## src/rtl/lcd_fb_pkg.sv

```systemverilog
// Shared FSM encoding, panel geometry and pixel type for the LCD framebuffer arbiter.
// The latency and backpressure rules live in lcd_fb_arbiter.
package lcd_fb_pkg;
    localparam int DATA_W      = 16;
    localparam int LINE_PIXELS = 480;
    localparam int LINES       = 272;

    typedef logic [DATA_W-1:0] pix_t;

    typedef enum logic [1:0] {
        ST_IDLE  = 2'd0,
        ST_FETCH = 2'd1,
        ST_DRAIN = 2'd2
    } state_e;
endpackage

```

## src/rtl/lcd_fb_fetch_ctr.sv

```systemverilog
// Line-fetch counters (base, column, writer slot) plus the 1-cycle read-return pipe.
// A read issued in cycle n shows up on pix_wvalid/pix_waddr in cycle n+1; the pipe never stalls.
module lcd_fb_fetch_ctr #(
    parameter int ADDR_W      = 17,
    parameter int LINE_PIXELS = lcd_fb_pkg::LINE_PIXELS,
    parameter int WR_SLOT     = 8
) (
    input  logic               CLK,
    input  logic               RST,
    input  lcd_fb_pkg::state_e state,
    input  logic               start,
    input  logic [8:0]         line_idx,
    input  logic               rd_issue,
    output logic [ADDR_W-1:0]  rd_addr,
    output logic               last_col,
    output logic               wr_slot,
    output logic               pix_wvalid,
    output logic [8:0]         pix_waddr
);
    import lcd_fb_pkg::*;

    localparam int SLOT_W = (WR_SLOT > 1) ? $clog2(WR_SLOT) : 1;

    logic [ADDR_W-1:0] base_q, base_d;
    logic [8:0]        col_q, col_d;
    logic [SLOT_W-1:0] slot_q, slot_d;
    logic              pix_wvalid_q;
    logic [8:0]        pix_waddr_q;

    assign wr_slot  = (WR_SLOT != 0) && (int'(slot_q) == WR_SLOT - 1);
    assign last_col = (int'(col_q) == LINE_PIXELS - 1);
    assign rd_addr  = base_q + ADDR_W'(col_q);

    always_comb begin
        base_d = base_q;
        col_d  = col_q;
        slot_d = slot_q;
        if (start) begin
            base_d = ADDR_W'(int'(line_idx) * LINE_PIXELS);
            col_d  = '0;
            slot_d = '0;
        end else if (state == ST_FETCH) begin
            if (rd_issue)
                col_d = col_q + 9'd1;
            // Slot free-runs during the fetch, taken or not.
            if (WR_SLOT < 2 || wr_slot)
                slot_d = '0;
            else
                slot_d = slot_q + SLOT_W'(1);
        end
    end

    always_ff @(posedge CLK) begin
        if (RST) begin
            base_q       <= '0;
            col_q        <= '0;
            slot_q       <= '0;
            pix_wvalid_q <= 1'b0;
            pix_waddr_q  <= '0;
        end else begin
            base_q       <= base_d;
            col_q        <= col_d;
            slot_q       <= slot_d;
            pix_wvalid_q <= rd_issue;
            if (rd_issue)
                pix_waddr_q <= col_q;
        end
    end

    assign pix_wvalid = pix_wvalid_q;
    assign pix_waddr  = pix_waddr_q;
endmodule

```

## src/rtl/lcd_fb_arbiter.sv

```systemverilog
// Frame SRAM port arbiter: line prefetch has priority, the writer gets idle cycles and every WR_SLOT-th fetch cycle.
// Reads return 1 cycle after issue; writer backpressure is wr_ready only. LCD_FB_ARB_STATS_EN adds wr_stall_cnt.
module lcd_fb_arbiter #(
    parameter int ADDR_W      = 17,
    parameter int DATA_W      = lcd_fb_pkg::DATA_W,
    parameter int LINE_PIXELS = lcd_fb_pkg::LINE_PIXELS,
    parameter int LINES       = lcd_fb_pkg::LINES,
    parameter int WR_SLOT     = 8
) (
    input  logic              CLK,
    input  logic              RST,
    input  logic              line_req,
    input  logic [8:0]        line_idx,
    output logic              line_busy,
    output logic              pix_wvalid,
    output logic [8:0]        pix_waddr,
    output logic [DATA_W-1:0] pix_wdata,
    input  logic              wr_valid,
    output logic              wr_ready,
    input  logic [ADDR_W-1:0] wr_addr,
    input  logic [DATA_W-1:0] wr_data,
    output logic              mem_en,
    output logic              mem_we,
    output logic [ADDR_W-1:0] mem_addr,
    output logic [DATA_W-1:0] mem_wdata,
    input  logic [DATA_W-1:0] mem_rdata,
    input  logic              underrun_clr,
    output logic              underrun
`ifdef LCD_FB_ARB_STATS_EN
    ,
    output logic [15:0]       wr_stall_cnt
`endif
);
    import lcd_fb_pkg::*;

    state_e            state_q, state_d;
    logic              underrun_q, underrun_d;
    logic              start, rd_issue, wr_xfer, wr_slot, last_col;
    logic [ADDR_W-1:0] rd_addr;

    assign start    = (state_q == ST_IDLE) && line_req && (int'(line_idx) < LINES);
    assign wr_ready = (state_q != ST_FETCH) || wr_slot;
    assign wr_xfer  = wr_valid && wr_ready;
    // An unclaimed writer slot falls through to a read so the fetch never idles.
    assign rd_issue = (state_q == ST_FETCH) && !wr_xfer;

    lcd_fb_fetch_ctr #(
        .ADDR_W      (ADDR_W),
        .LINE_PIXELS (LINE_PIXELS),
        .WR_SLOT     (WR_SLOT)
    ) u_ctr (
        .CLK        (CLK),
        .RST        (RST),
        .state      (state_q),
        .start      (start),
        .line_idx   (line_idx),
        .rd_issue   (rd_issue),
        .rd_addr    (rd_addr),
        .last_col   (last_col),
        .wr_slot    (wr_slot),
        .pix_wvalid (pix_wvalid),
        .pix_waddr  (pix_waddr)
    );

    always_comb begin
        state_d = state_q;
        case (state_q)
            ST_IDLE:  if (start) state_d = ST_FETCH;
            ST_FETCH: if (rd_issue && last_col) state_d = ST_DRAIN;
            ST_DRAIN: state_d = ST_IDLE;
            default:  state_d = ST_IDLE;
        endcase
    end

    always_comb begin
        underrun_d = underrun_q;
        if (line_req && state_q != ST_IDLE)
            underrun_d = 1'b1;
        else if (underrun_clr)
            underrun_d = 1'b0;
    end

    always_ff @(posedge CLK) begin
        if (RST) begin
            state_q    <= ST_IDLE;
            underrun_q <= 1'b0;
        end else begin
            state_q    <= state_d;
            underrun_q <= underrun_d;
        end
    end

    assign line_busy = (state_q != ST_IDLE);
    assign underrun  = underrun_q;
    assign mem_en    = wr_xfer || rd_issue;
    assign mem_we    = wr_xfer;
    assign mem_addr  = wr_xfer ? wr_addr : rd_addr;
    assign mem_wdata = wr_data;
    // SRAM output is the return register; gating drops data from reads cut off by reset.
    assign pix_wdata = pix_wvalid ? mem_rdata : '0;

`ifdef LCD_FB_ARB_STATS_EN
    logic [15:0] stall_q;

    always_ff @(posedge CLK) begin
        if (RST || start)
            stall_q <= '0;
        else if (wr_valid && !wr_ready && stall_q != 16'hFFFF)
            stall_q <= stall_q + 16'd1;
    end

    assign wr_stall_cnt = stall_q;
`endif
endmodule
```

## config.mk

```make
export PLATFORM = asap7
export DESIGN_NAME = lcd_fb_arbiter
export DESIGN_NICKNAME = d
export VERILOG_FILES = /design/src/rtl/lcd_fb_pkg.sv /design/src/rtl/lcd_fb_fetch_ctr.sv /design/src/rtl/lcd_fb_arbiter.sv
export SDC_FILE = /design/constraint.sdc
export NUM_CORES = 1
export LEC_CHECK = 0
export BUFFER_PORTS_ARGS = -buffer_cell BUFx2_ASAP7_75t_R
export CAP_MARGIN = 20
export CORE_ASPECT_RATIO = 0.5
export CORE_UTILIZATION = 44
export CORNER = TC
export DETAILED_ROUTE_END_ITERATION = 16
export PLACE_DENSITY_LB_ADDON = 0.12
export SLEW_MARGIN = 20
export SYNTH_ARGS = -nofsm -noshare
export SYNTH_HDL_FRONTEND = slang
export SYNTH_SLANG_ARGS = --single-unit
export TNS_END_PERCENT = 50
```

## constraint.sdc

```tcl
# times in ps, capacitances in fF
create_clock -name CLK -period 650 [get_ports CLK]
set_clock_uncertainty 15 [all_clocks]
set_input_delay 0 -clock CLK [delete_from_list [all_inputs] [get_ports CLK]]
set_output_delay 0 -clock CLK [all_outputs]
set_load 0.5 [all_outputs]
```

* Word level (Yosys, flattened, before mapping)
Cells that the tools add are included.
Cells by class: $add $sub $neg 3, multipliers 1, divide/modulo/power cells 0, $lt $le $gt $ge 1, equal/unequal tests 6, shift-type cells 0, mux-type cells 8, bitwise operators 0, reduce and logical (&&, ||, !) cells 15
Operators by type and width (count):
- 17-bit by 9-bit adder with 17-bit output | 1
- 17-bit two-way mux | 1
- 16-bit two-way mux | 1
- 9-bit by 4-bit multiplier with 12-bit output (second input constant) | 1
- 9-bit by 1-bit adder with 9-bit output (second input constant) | 1
- 9-bit by 7-bit == test with 1-bit output (second input constant) | 1
- 9-bit < comparator (second input constant) | 1
- 1-bit logical AND | 6
- 2-bit two-way mux | 2
- 2-bit by 1-bit inequality test with 1-bit output (second input constant) | 2
- 2-bit one-hot mux with 2 select lines | 1
- 2-bit AND reduction | 2
- 2-bit nonzero test | 2
- 3-bit by 1-bit adder with 3-bit output (second input constant) | 1
- 3-bit by 1-bit == test with 1-bit output (second input constant) | 1
- 3-bit two-way mux | 1
- 2-bit by 1-bit == test with 1-bit output (second input constant) | 1
- 2-bit logical NOT | 1
- 1-bit logical OR | 2
- 1-bit two-way mux | 2
- 2-bit inequality test (second input constant) | 1
- 2-bit OR reduction | 1
- 1-bit logical NOT | 1
Word-level totals: flip-flop bits (word level) 37, latch bits 0, bits in writable memories 0, ROM bits 0, bits of input ports 63, output and inout port bits 64, logic and storage cells 41, memories kept 0

* Longest topological paths before layout
Gate-level depths: netlist of run 1.
depth in word-level cells 8, gate-level depth with buffers 10, gate-level depth less buffers 10

* Hierarchy
A second synthesis of run 1 with hierarchy kept.
Second synthesis, totals: cell total of the unflattened synthesis 382, area, all modules 44.469 um^2
Modules (own cells, without submodules):
- lcd_fb_fetch_ctr | times used 1, cells each 288, area each 35.444 um^2, seq. area each 9.914 um^2
- lcd_fb_arbiter | times used 1, cells each 94, area each 9.025 um^2, seq. area each 0.875 um^2

* Worst setup path after synthesis of run 1
Ideal clock, no wire load.
path type in2reg, start input port line_idx[6], end register u_ctr.base_q[16], library setup time 20.4 ps, arrival time 350.9 ps, data required time 614.6 ps, slack 263.7 ps, stages 10, path buffers 0, cells stage by stage INVx1 > FAx1 > INVx1 > FAx1 > XNOR2x2 > AND2x2 > AND3x1 > AND3x1 > OR2x2 > AO221x1
Between the ends: longest elaborated chain between the ends 2
Ends and longest elaborated chain:
- start, declared | RTL line lcd_fb_arbiter.sv:13 | input logic [8:0] line_idx,
- parallel branches: the longest is 2 deep, another holds 9-bit by 4-bit multiplier with 12-bit output
- end signal, assigned | RTL line lcd_fb_fetch_ctr.sv:61 | base_q <= base_d;
- end, declared | RTL line lcd_fb_fetch_ctr.sv:24 | logic [ADDR_W-1:0] base_q, base_d;
Several ways; the timed one is not identified. A chain may end at the register's enable or synchronous reset.

* Worst setup path in the final report of run 1
start register u_ctr.col_q[5], end output port mem_addr[16]
Between the ends: longest elaborated chain between the ends 2
Ends and longest elaborated chain:
- start, declared | RTL line lcd_fb_fetch_ctr.sv:25 | logic [8:0] col_q, col_d;
- start signal, assigned | RTL line lcd_fb_fetch_ctr.sv:62 | col_q <= col_d;
- 17-bit by 9-bit adder with 17-bit output | RTL line lcd_fb_fetch_ctr.sv:32 | assign rd_addr = base_q + ADDR_W'(col_q);
- 17-bit two-way mux | RTL line lcd_fb_arbiter.sv:97 | assign mem_addr = wr_xfer ? wr_addr : rd_addr;
- end, declared | RTL line lcd_fb_arbiter.sv:24 | output logic [ADDR_W-1:0] mem_addr,
No other way between the ends.

==> results.toml, run 1 <==
[timing]
hold_viol_final = 0
tns_ps = 0
final-max-slew-violation-count = 0
rsz0062_at_grt = "no"
tightest_slew_ps = 131
period_share = 0.700
max_slew_margin = 0.589
fin_crit_ps = 455
fmaxAchievable_mhz = 2200
finalSetupViolCount = 0
whs_ps = 6.57

[logic_synthesis]
yosys.area.top_type = "DFFHQNx1"
synth-warning-count = 1
yosys.area.top_type_share = 0.243
synthArstFlopShare = 0
ys_ff_latch = 37
syn_nets = 458
seq_area_frac_synth = 0.243
synth.distinct_cells = 37
postSynthAreaPerCell_um2 = 0.116
synth_area_um2 = 44.5
syn_inst = 382
ys.flop_type = "DFFHQNx1"
synth.most_common_cell = "INVx1"
ys_top_cells_by_count = "INVx1 (42), DFFHQNx1 (37), AND2x2 (34), NAND2x1 (34), BUFx2 (32)"
ys_top_cells_by_area = "DFFHQNx1 (24%), AND2x2 (6.7%), NAND2x1 (6.7%), FAx1 (6.0%), AO21x1 (5.7%)"

[routing]
postRouteAntennaNets = 0
drc = 0
wirelength_um = 964
vias_per_cell = 6.52
via_count = 3542
drt-wirelength-per-cell_um = 1.78
drt_first_pass_iters = 3
drtIter0Drc = 55

[clock_network]
clock-sinks = 37
cts_setup_buffers = 0
htree_num_levels = 2
clk_latency_ps = 55
cts_tree = "done"
clockBufferDepth = 2
path_clk_slew_ps = 22
cts_buffers = 5
cts_resized = 0
clockRootBuffer = "BUFx4"

[run_status]
outcome = "complete, no violations"

[global_routing]
overflow = 0
grt_pass1_vias = 3473
grt_max_degree = 22
grtUsageTotal = 0.0805
grt_pass1_wl_mm = 1.56

[placed_design]
postPlaceCellArea_um2 = 50.2
dpl.hpwl_um = 725
place_congestion = 0.519
placed_cells = 493
portBuffers = 94

[power_and_ir_drop]
intPower_uw = 148
power_density_nw_per_um2 = 4140
swShare = 0.341
leakage_nw = 46.9
comb_power_share = 0.475
power_frac_clock = 0.176
vdd_drop_max_v = 0.00122
seqPwrFrac = 0.349
p_switching_uw = 76.2

[die]
rows = 26
die_width_um = 16.2
coreArea_um2 = 99.3
initial_utilization = 0.448
io_pins = 127
die_area_um2 = 148
die_h_um = 9.11

[critical_path]
start_kind = "flip-flop"
crit_top_cell = "MAJx2"
crit_required_ps = 635
slowest_stage = "DFFHQNx1"
worstPathCellList = "NOR2x1 -> FAx1 -> MAJx2 -> MAJx2 -> OR5x1 -> OR3x1 -> XNOR2x1 -> AO21x2 -> BUFx2"
crit_type = "flip-flop to output port"
critPathMaxFanout = 8
reg2reg_slack_ps = 281
cp.buffers_inverters = 1
max_stage_delay_ps = 82
cpLargestDelayFamily = "simple AND/OR/NAND/NOR gates"
end_kind = "output port"
arrival_ps = 440

[layout]
fill_cells = 571
syn_to_final_growth_pct = 21.6
final_layout_size_suffix_gt1_frac = 0.495
nets = 567
finalNonFillerCells = 543
diodes = 0
fin_area_um2 = 54.1

[flow_run]
max_cap_viol_count = 0

[min_path]
min_path_type = "input pin to flip-flop"
[worst min-delay path: stages]
cell and delay, ps:
BUFx2 21, AOI21x1 30, NAND2x1 28, OAI21x1 11
[cells in the final DEF, fill, tap and decap left out]
cell	n
AO211x2	2
OR5x1	1
AO22x1	1
AO21x2	1
OA211x2	16
AND3x1	23
INVx2	1
OR4x1	4
DFFHQNx1	37
NAND2x1	34
AO221x1	4
OAI21x1	6
BUFx2	138
AO21x1	29
AOI22x1	1
AND2x2	34
NAND3x1	2
AO32x1	2
OR2x2	7
BUFx4f	1
AOI21x1	3
XNOR2x1	1
NOR2x1	19
MAJx2	7
AND4x1	3
XOR2x2	11
BUFx4	5
AND5x1	2
NOR2x2	1
AO31x2	1
OR3x1	18
NAND2x2	1
OAI22x1	1
XNOR2x2	11
NOR3x1	2
FAx1	13
INVx1	42
OA21x2	6
[per-layer routing]
metal / track usage / up-vias / part of all wire / wire [um]
M4: 0.0392 / 39 / 0.13 / 126
M3: 0.155 / 214 / 0.43 / 417
M2: 0.179 / 1850 / 0.40 / 386
M7: 0 / - / 0 / 0
M6: 0 / 0 / 0 / 0
M5: 0.0173 / 0 / 0.034 / 33
M1: - / 1439 / - / -
[cell type report]
type / count / area (um^2) / area share
well taps: 52 / 1.52 / 0.0280
inverters: 43 / 1.90 / 0.0350
flip-flops and latches: 37 / 10.8 / 0.200
repair buffers: 137 / 9.99 / 0.185
clock buffers: 7 / 0.700 / 0.0129
multi-input cells: 267 / 29.2 / 0.540
[logic make-up (layout without fill, tap and decap cells)]
family,after synthesis,in the layout,synth area share
AND/OR/NAND/NOR,151,151,0.310
buffers and inverters,78,187,0.101
AO/OA/AOI/OAI,73,73,0.182
flip-flops,37,37,0.243
XOR/XNOR,23,23,0.0833
adder cells (fa/ha/maj),20,20,0.0803
[final timing paths]
path | from | to | cells past startpoint
worst min register to register | u_ctr.pix_waddr[0]$_SDFFE_PP0P_ | u_ctr.pix_waddr[0]$_SDFFE_PP0P_ | 2
worst max-delay path | u_ctr.col_q[5]$_SDFFE_PP0P_ | mem_addr[16] | 9
worst min-delay path | line_idx[8] | u_ctr.base_q[11]$_SDFFE_PP0P_ | 4
worst max register to register | state_q[1]$_SDFFE_PP0P_ | u_ctr.pix_waddr[5]$_SDFFE_PP0P_ | 7
[through the flow]
stage / total power, mW / worst slack, ps / util
floorplan: 0.167 / 264 / -
global placement: 0.182 / 194 / 0.506
detailed placement: 0.183 / 183 / 0.506
CTS: 0.225 / 192 / 0.544
global route: 0.232 / 180 / 0.544
finish: 0.224 / 195 / 0.544
[power groups by stage]
stage / Clock, mW / Combinational (mW) / Sequential (mW)
floorplan: 0 / 0.0862 / 0.0804
global placement: 0 / 0.101 / 0.0807
detailed placement: 0 / 0.102 / 0.0809
CTS: 0.0402 / 0.107 / 0.0781
global route: 0.0416 / 0.112 / 0.0784
finish: 0.0394 / 0.106 / 0.0781
[state kept, by name, summed over array words and instances (netlist names)]
| name | flops |
|---|---|
| u_ctr.base_q | 12 |
| u_ctr.col_q | 9 |
| u_ctr.pix_waddr | 9 |
| u_ctr.slot_q | 3 |
| state_q | 2 |
| u_ctr.pix_wvalid | 1 |
| underrun | 1 |
[timing repair]
| item | in CTS | in global routing |
|---|---|---|
| endpoints found under the setup margin | 0 | 0 |
| hold endpoints to repair | 26 | 0 |
| hold buffers | 43 | 0 |
(Power assumes the default switching activity.)
==> run 2, diff against run 1 <==
--- a/config.mk
+++ b/config.mk
@@ -5,6 +5,7 @@
 export SDC_FILE = /design/constraint.sdc
 export NUM_CORES = 1
 export LEC_CHECK = 0
+export ABC_AREA = 1
 export BUFFER_PORTS_ARGS = -buffer_cell BUFx2_ASAP7_75t_R
 export CAP_MARGIN = 20
 export CORE_ASPECT_RATIO = 0.5
==> constraint.sdc (replaced) <==
# times in ps, capacitances in fF
create_clock -name CLK -period 440 [get_ports CLK]
set_clock_uncertainty 15 [all_clocks]
set_input_delay 0 -clock CLK [delete_from_list [all_inputs] [get_ports CLK]]
set_output_delay 0 -clock CLK [all_outputs]
set_load 0.5 [all_outputs]
==> run 2 against run 1 <==
Net effect:
- critical path type unchanged
- final cell count rose by 3.9%
- routed wire length fell by 0.83%
- count of clock-buffer cells in the layout did not move
- clock power rose by 81%
- synthesized cell count fell by 0.26%
- total power rose by 52%
- global-route usage rose by 0.21 points
- worst setup slack got worse by 180 ps
- core utilization rose by 3.7 points
- non-clock buffer count rose by 14
- sequential power rose by 43%
==> results.toml, run 2 <==
[placed_design]
dpl.hpwl_um = 723
portBuffers = 94
place_congestion = 0.536

[layout]
layout_commonest_cell = "BUFx2"
diodes = 0
layout_common_cells = "BUFx2 (149), INVx1 (66), DFFHQNx1 (36)"
regMostFlops = "u_ctr.base_q"
largest_register_ffs = 12
nets = 589
syn_to_final_growth_pct = 26.7
fill_cells = 558
final_layout_size_suffix_gt1_frac = 0.488

[power_and_ir_drop]
vdd_drop_max_v = 0.00182
power_density_nw_per_um2 = 6230
leakage_nw = 48.4
totalPowerFinal_uw = 341

[clock_network]
cts_buffers = 5
clockRootBuffer = "BUFx4"
clockBufferDepth = 2
clk_latency_ps = 57
htree_num_levels = 2
clock-sinks = 37
path_clk_slew_ps = 24
cts_tree = "done"

[logic_synthesis]
synth_xor_area_frac = 0.0743
synth-simple-area-share = 0.275
synth.most_common_cell = "INVx1"
synth_area_um2 = 43.1
postSynthAreaPerCell_um2 = 0.113
syn_inst = 381
ys_top_cells_by_count = "INVx1 (66), DFFHQNx1 (37), AND2x2 (35), NAND2x1 (32), AO21x1 (29)"
synth_compound_area_frac = 0.220
yosys.area.top_type = "DFFHQNx1"
synthArstFlopShare = 0
ys_top_cells_by_area = "DFFHQNx1 (25%), AND2x2 (7.1%), INVx1 (6.7%), NAND2x1 (6.5%), XOR2x2 (6.3%)"
synth-warning-count = 1
seq_area_frac_synth = 0.250
ys.flop_type = "DFFHQNx1"
yosys.area.top_type_share = 0.250
synthAdderAreaFrac = 0.0645
synth_comb_area_leader = "simple AND/OR/NAND/NOR gates"
syn_nets = 457
ys_ff_latch = 37
synth.distinct_cells = 33

[die]
die_area_um2 = 144
initial_utilization = 0.459
die_width_um = 16.0
die_h_um = 9.00
coreArea_um2 = 94.0
rows = 25
io_pins = 127

[critical_path]
crit_type = "flip-flop to output port"
critPathMaxFanout = 5
cpLargestDelayFamily = "simple AND/OR/NAND/NOR gates"
max_stage_delay_ps = 73
crit_required_ps = 425
arrival_ps = 406
cp.buffers_inverters = 1
slowest_stage = "DFFHQNx2"
end_kind = "output port"
worstPathCellList = "NOR2x1 -> FAx1 -> NOR2x1 -> AOI21x1 -> AOI21x1 -> NAND3x2 -> NOR3x1 -> NAND2x1 -> XOR2x2 -> AO21x1 -> BUFx2"
start_kind = "flip-flop"

[timing]
fmaxAchievable_mhz = 2380
final-max-slew-violation-count = 0
tns_ps = 0
hold_viol_final = 0
finalSetupViolCount = 0
max_slew_margin = 0.680
period_share = 0.956
tightest_slew_ps = 102
rsz0062_at_grt = "no"
fin_crit_ps = 421

[routing]
drtIter0Drc = 56
drc = 0
wl_m4_um = 83
via_count = 3502
drt_first_pass_iters = 2
drt-m2-wl_um = 404
postRouteAntennaNets = 0
vias_per_cell = 6.21
drt-wirelength-per-cell_um = 1.70
wl_m3_um = 424
wirelength_um = 956

[global_routing]
grtUsageTotal = 0.0827
overflow = 0
grt_pass1_wl_mm = 1.56
grt_pass1_vias = 3464
grt_max_degree = 22

[min_path]
min_path_type = "input pin to flip-flop"

[flow_run]
max_cap_viol_count = 0

[run_status]
outcome = "complete, no violations"
-- run 2: report_power, final --
| part | switching [mW] | internal (mW) |
|---|---|---|
| sequential | 0.00368 | 0.108 |
| clock | 0.0357 | 0.0356 |
| combinational | 0.0792 | 0.0787 |
| total | 0.119 | 0.222 |
-- run 2: final timing paths --
check,from,to,slack (ps),cells after the start
hold reg to reg,u_ctr.slot_q[1]$_SDFFE_PP0P_,u_ctr.slot_q[1]$_SDFFE_PP0P_,52,2
setup / recovery,u_ctr.col_q[5]$_SDFFE_PP0P_,mem_addr[15],19,11
hold / removal,line_idx[6],u_ctr.base_q[16]$_SDFFE_PP0P_,2,5
setup reg to reg,state_q[1]$_SDFFE_PP0P_,u_ctr.col_q[3]$_SDFFE_PP0P_,102,9
-- run 2: layout make-up --
class | instances | area, um^2 | area share
multi-input cells | 249 | 27.3 | 0.500
repair buffers | 151 | 11.0 | 0.202
flip-flops and latches | 37 | 10.8 | 0.198
inverters | 69 | 3.09 | 0.0565
well taps | 50 | 1.46 | 0.0267
clock buffers | 7 | 0.831 | 0.0152
clock inverters | 1 | 0.102 | 0.00187
-- run 2: tightest hold or removal path: stages --
cell	delay, ps
BUFx2	22
AND2x2	23
OAI21x1	13
AND2x2	21
OAI21x1	9
-- run 2: cells by family after synthesis --
| family | Yosys count |
|---|---|
| AOI/OAI and AO/OA | 89 |
| xor gates and xnor gates | 20 |
| adders and majority gates | 14 |
| buffers and inverters | 95 |
| DFF | 37 |
| and+or+nand+nor | 126 |
-- run 2: stage by stage --
step,cell area [um^2],utilization,std cells,hold WS (ps),setup WS [ps]
2_1_floorplan,43.1,-,381,-20.3,101
3_3_place_gp,49.6,0.528,500,-15.0,70.9
3_5_place_dp,49.6,0.528,500,-15.0,60.8
4_1_cts,54.6,0.581,564,0.675,4.21
5_1_grt,54.7,0.581,564,2.20,2.44
6_report,54.7,0.581,564,1.63,19.2
-- run 2: what timing repair did --
action | 4_1_cts | 5_1_grt
hold buffers | 55 | 0
pin swaps | 1 | 1
hold endpoints to repair | 29 | 0
endpoints found under the setup margin | 1 | 4
gates resized for setup | 0 | 1
setup buffers | 1 | 0
-- run 2: per-layer routing --
| layer | track usage | part of all wire |
|---|---|---|
| M7 | 0 | 0 |
| M6 | 0 | 0 |
| M4 | 0.0231 | 0.087 |
| M3 | 0.164 | 0.44 |
| M5 | 0.0263 | 0.045 |
| M2 | 0.187 | 0.42 |
==> run 3, diff against run 2 <==
--- a/config.mk
+++ b/config.mk
@@ -8,8 +8,8 @@
 export ABC_AREA = 1
 export BUFFER_PORTS_ARGS = -buffer_cell BUFx2_ASAP7_75t_R
 export CAP_MARGIN = 20
-export CORE_ASPECT_RATIO = 0.5
-export CORE_UTILIZATION = 44
+export CORE_MARGIN = 2.5
+export CORE_UTILIZATION = 30
 export CORNER = TC
 export DETAILED_ROUTE_END_ITERATION = 16
 export PLACE_DENSITY_LB_ADDON = 0.12
==> run 3 against run 2 <==
Net effect:
- routed wire length is 24% higher
- combinational power hardly changed
- via count shrank 0.51%
- critical path depth did not move
- first-iteration DRC count decreased by 8.9%
- final cell count up 6.9%
- clock power shrank 6.0%
- worst hold slack lost 0.70 ps
==> results.toml, run 3 (same netlist as run 2, synthesis figures left out) <==
[run_status]
outcome = "complete, no violations"

[timing]
tns_ps = 0
max_slew_margin = 0.657
hold_viol_final = 0
period_share = 0.957
rsz0062_at_grt = "no"
finalSetupViolCount = 0
tightest_slew_ps = 110
fmaxAchievable_mhz = 2370
fin_crit_ps = 421
final-max-slew-violation-count = 0

[layout]
fin_util = 0.403
nets = 592
regMostFlops = "u_ctr.base_q"
diodes = 0
syn_to_final_growth_pct = 29.5
final_layout_size_suffix_gt1_frac = 0.491
largest_register_ffs = 12
layout_commonest_cell = "BUFx2"
layout_common_cells = "BUFx2 (151), INVx1 (66), DFFHQNx1 (36)"

[placed_design]
dpl.hpwl_um = 942
portBuffers = 94
place_congestion = 0.519

[die]
coreArea_um2 = 139
die_h_um = 17.0
die_area_um2 = 289
die_width_um = 17.0
rows = 43
initial_utilization = 0.311
io_pins = 127

[flow_run]
max_cap_viol_count = 0

[power_and_ir_drop]
power_frac_clock = 0.199
intPower_uw = 217
swShare = 0.356
vdd_drop_max_v = 0.00141
seqPwrFrac = 0.331
power_density_nw_per_um2 = 6040
comb_power_share = 0.471
leakage_nw = 48.7
p_switching_uw = 120

[global_routing]
use_m2 = 0.0908
grtUsageTotal = 0.0496
grt.m4_usage = 0.0203
grt.busiest_layer = "M3"
grt_max_degree = 22
overflow = 0
use_m3 = 0.0984
grt_pass1_vias = 3546
grt_pass1_wl_mm = 1.82

[clock_network]
cts_buffers = 5
clockRootBuffer = "BUFx4"
cts_tree = "done"
htree_num_levels = 2
clk_latency_ps = 57
clock-sinks = 37
path_clk_slew_ps = 24
clockBufferDepth = 2

[critical_path]
crit_required_ps = 425
arrival_ps = 406
end_kind = "output port"
start_kind = "flip-flop"
critPathMaxFanout = 5
crit_type = "flip-flop to output port"

[routing]
drc = 0
drt-wirelength-per-cell_um = 1.97
via_count = 3484
drt_first_pass_iters = 3
vias_per_cell = 5.78
postRouteAntennaNets = 0
wirelength_mm = 1.19
drtIter0Drc = 51

[min_path]
min_path_type = "input pin to flip-flop"
run 3: cell types whose count changed in the layout (fill, tap and decap cells not counted):
cell	before	now
INVx6	0	1
BUFx3	2	3
INVx5	1	0
BUFx2	149	151
BUFx10	1	0
BUFx4f	1	2
run 3: worst max-delay path: stages, from the launching register on:
cell      delay, ps
DFFHQNx2         72
NOR2x1           23
FAx1             41
NOR2x1           23
AOI21x1          17
AOI21x1          24
NAND3x2          28
NOR3x1           28
NAND2x1          23
XOR2x2           30
AO21x1           21
BUFx2            19
run 3: stage by stage:
stage	setup WS [ps]	instance area [um^2]	hold slack (ps)	total power [mW]	instances
CTS	2.81	55.8	0.194	0.342	602
global placement	68.2	50.7	-15.0	0.268	536
global route	1.22	55.9	0.199	0.353	603
finish	18.8	55.9	0.931	0.337	603
floorplan	101	43.1	-20.3	0.241	381
detailed placement	59.3	50.7	-15.0	0.268	536
run 3: layout make-up:
class                           count  area [um^2]
Fill cell                         765         82.7
Multi-Input combinational cell    249         27.3
Timing Repair Buffer              154         11.3
Sequential cell                    37         10.8
Inverter                           69         3.09
Tap cell                           86         2.51
Clock buffer                        7        0.744
Clock inverter                      1        0.117
run 3: worst paths after layout:
check | endpoint | slack [ps] | depth (start not counted) | startpoint
worst max-delay path | mem_addr[15] | 19 | 11 | u_ctr.col_q[5]$_SDFFE_PP0P_
worst min-delay path | underrun$_SDFFE_PP0P_ | 0.9 | 6 | underrun_clr
worst max register to register | u_ctr.col_q[3]$_SDFFE_PP0P_ | 93 | 9 | u_ctr.slot_q[0]$_SDFFE_PP0P_
worst min register to register | u_ctr.col_q[4]$_SDFFE_PP0P_ | 50 | 1 | u_ctr.col_q[4]$_SDFFE_PP0P_
run 3: metal layers:
layer	up-vias	wire [um]
M7	-	0
M6	0	0
M5	2	139
M4	101	97
M3	165	550
M2	1789	402
M1	1427	-
run 3: power groups by stage:
stage	sequential (mW)	clock [mW]	combinational, mW
detailed placement	0.116	0	0.152
floorplan	0.116	0	0.125
finish	0.112	0.0670	0.159
CTS	0.112	0.0684	0.161
global placement	0.116	0	0.152
global route	0.112	0.0718	0.169
run 3: what timing repair did:
item                                    in CTS  in global routing
hold endpoints to repair                    29                  0
setup buffers                                1                  1
gates resized for setup                      0                  1
pin swaps                                    1                  1
hold buffers                                57                  0
endpoints found under the setup margin       1                  4
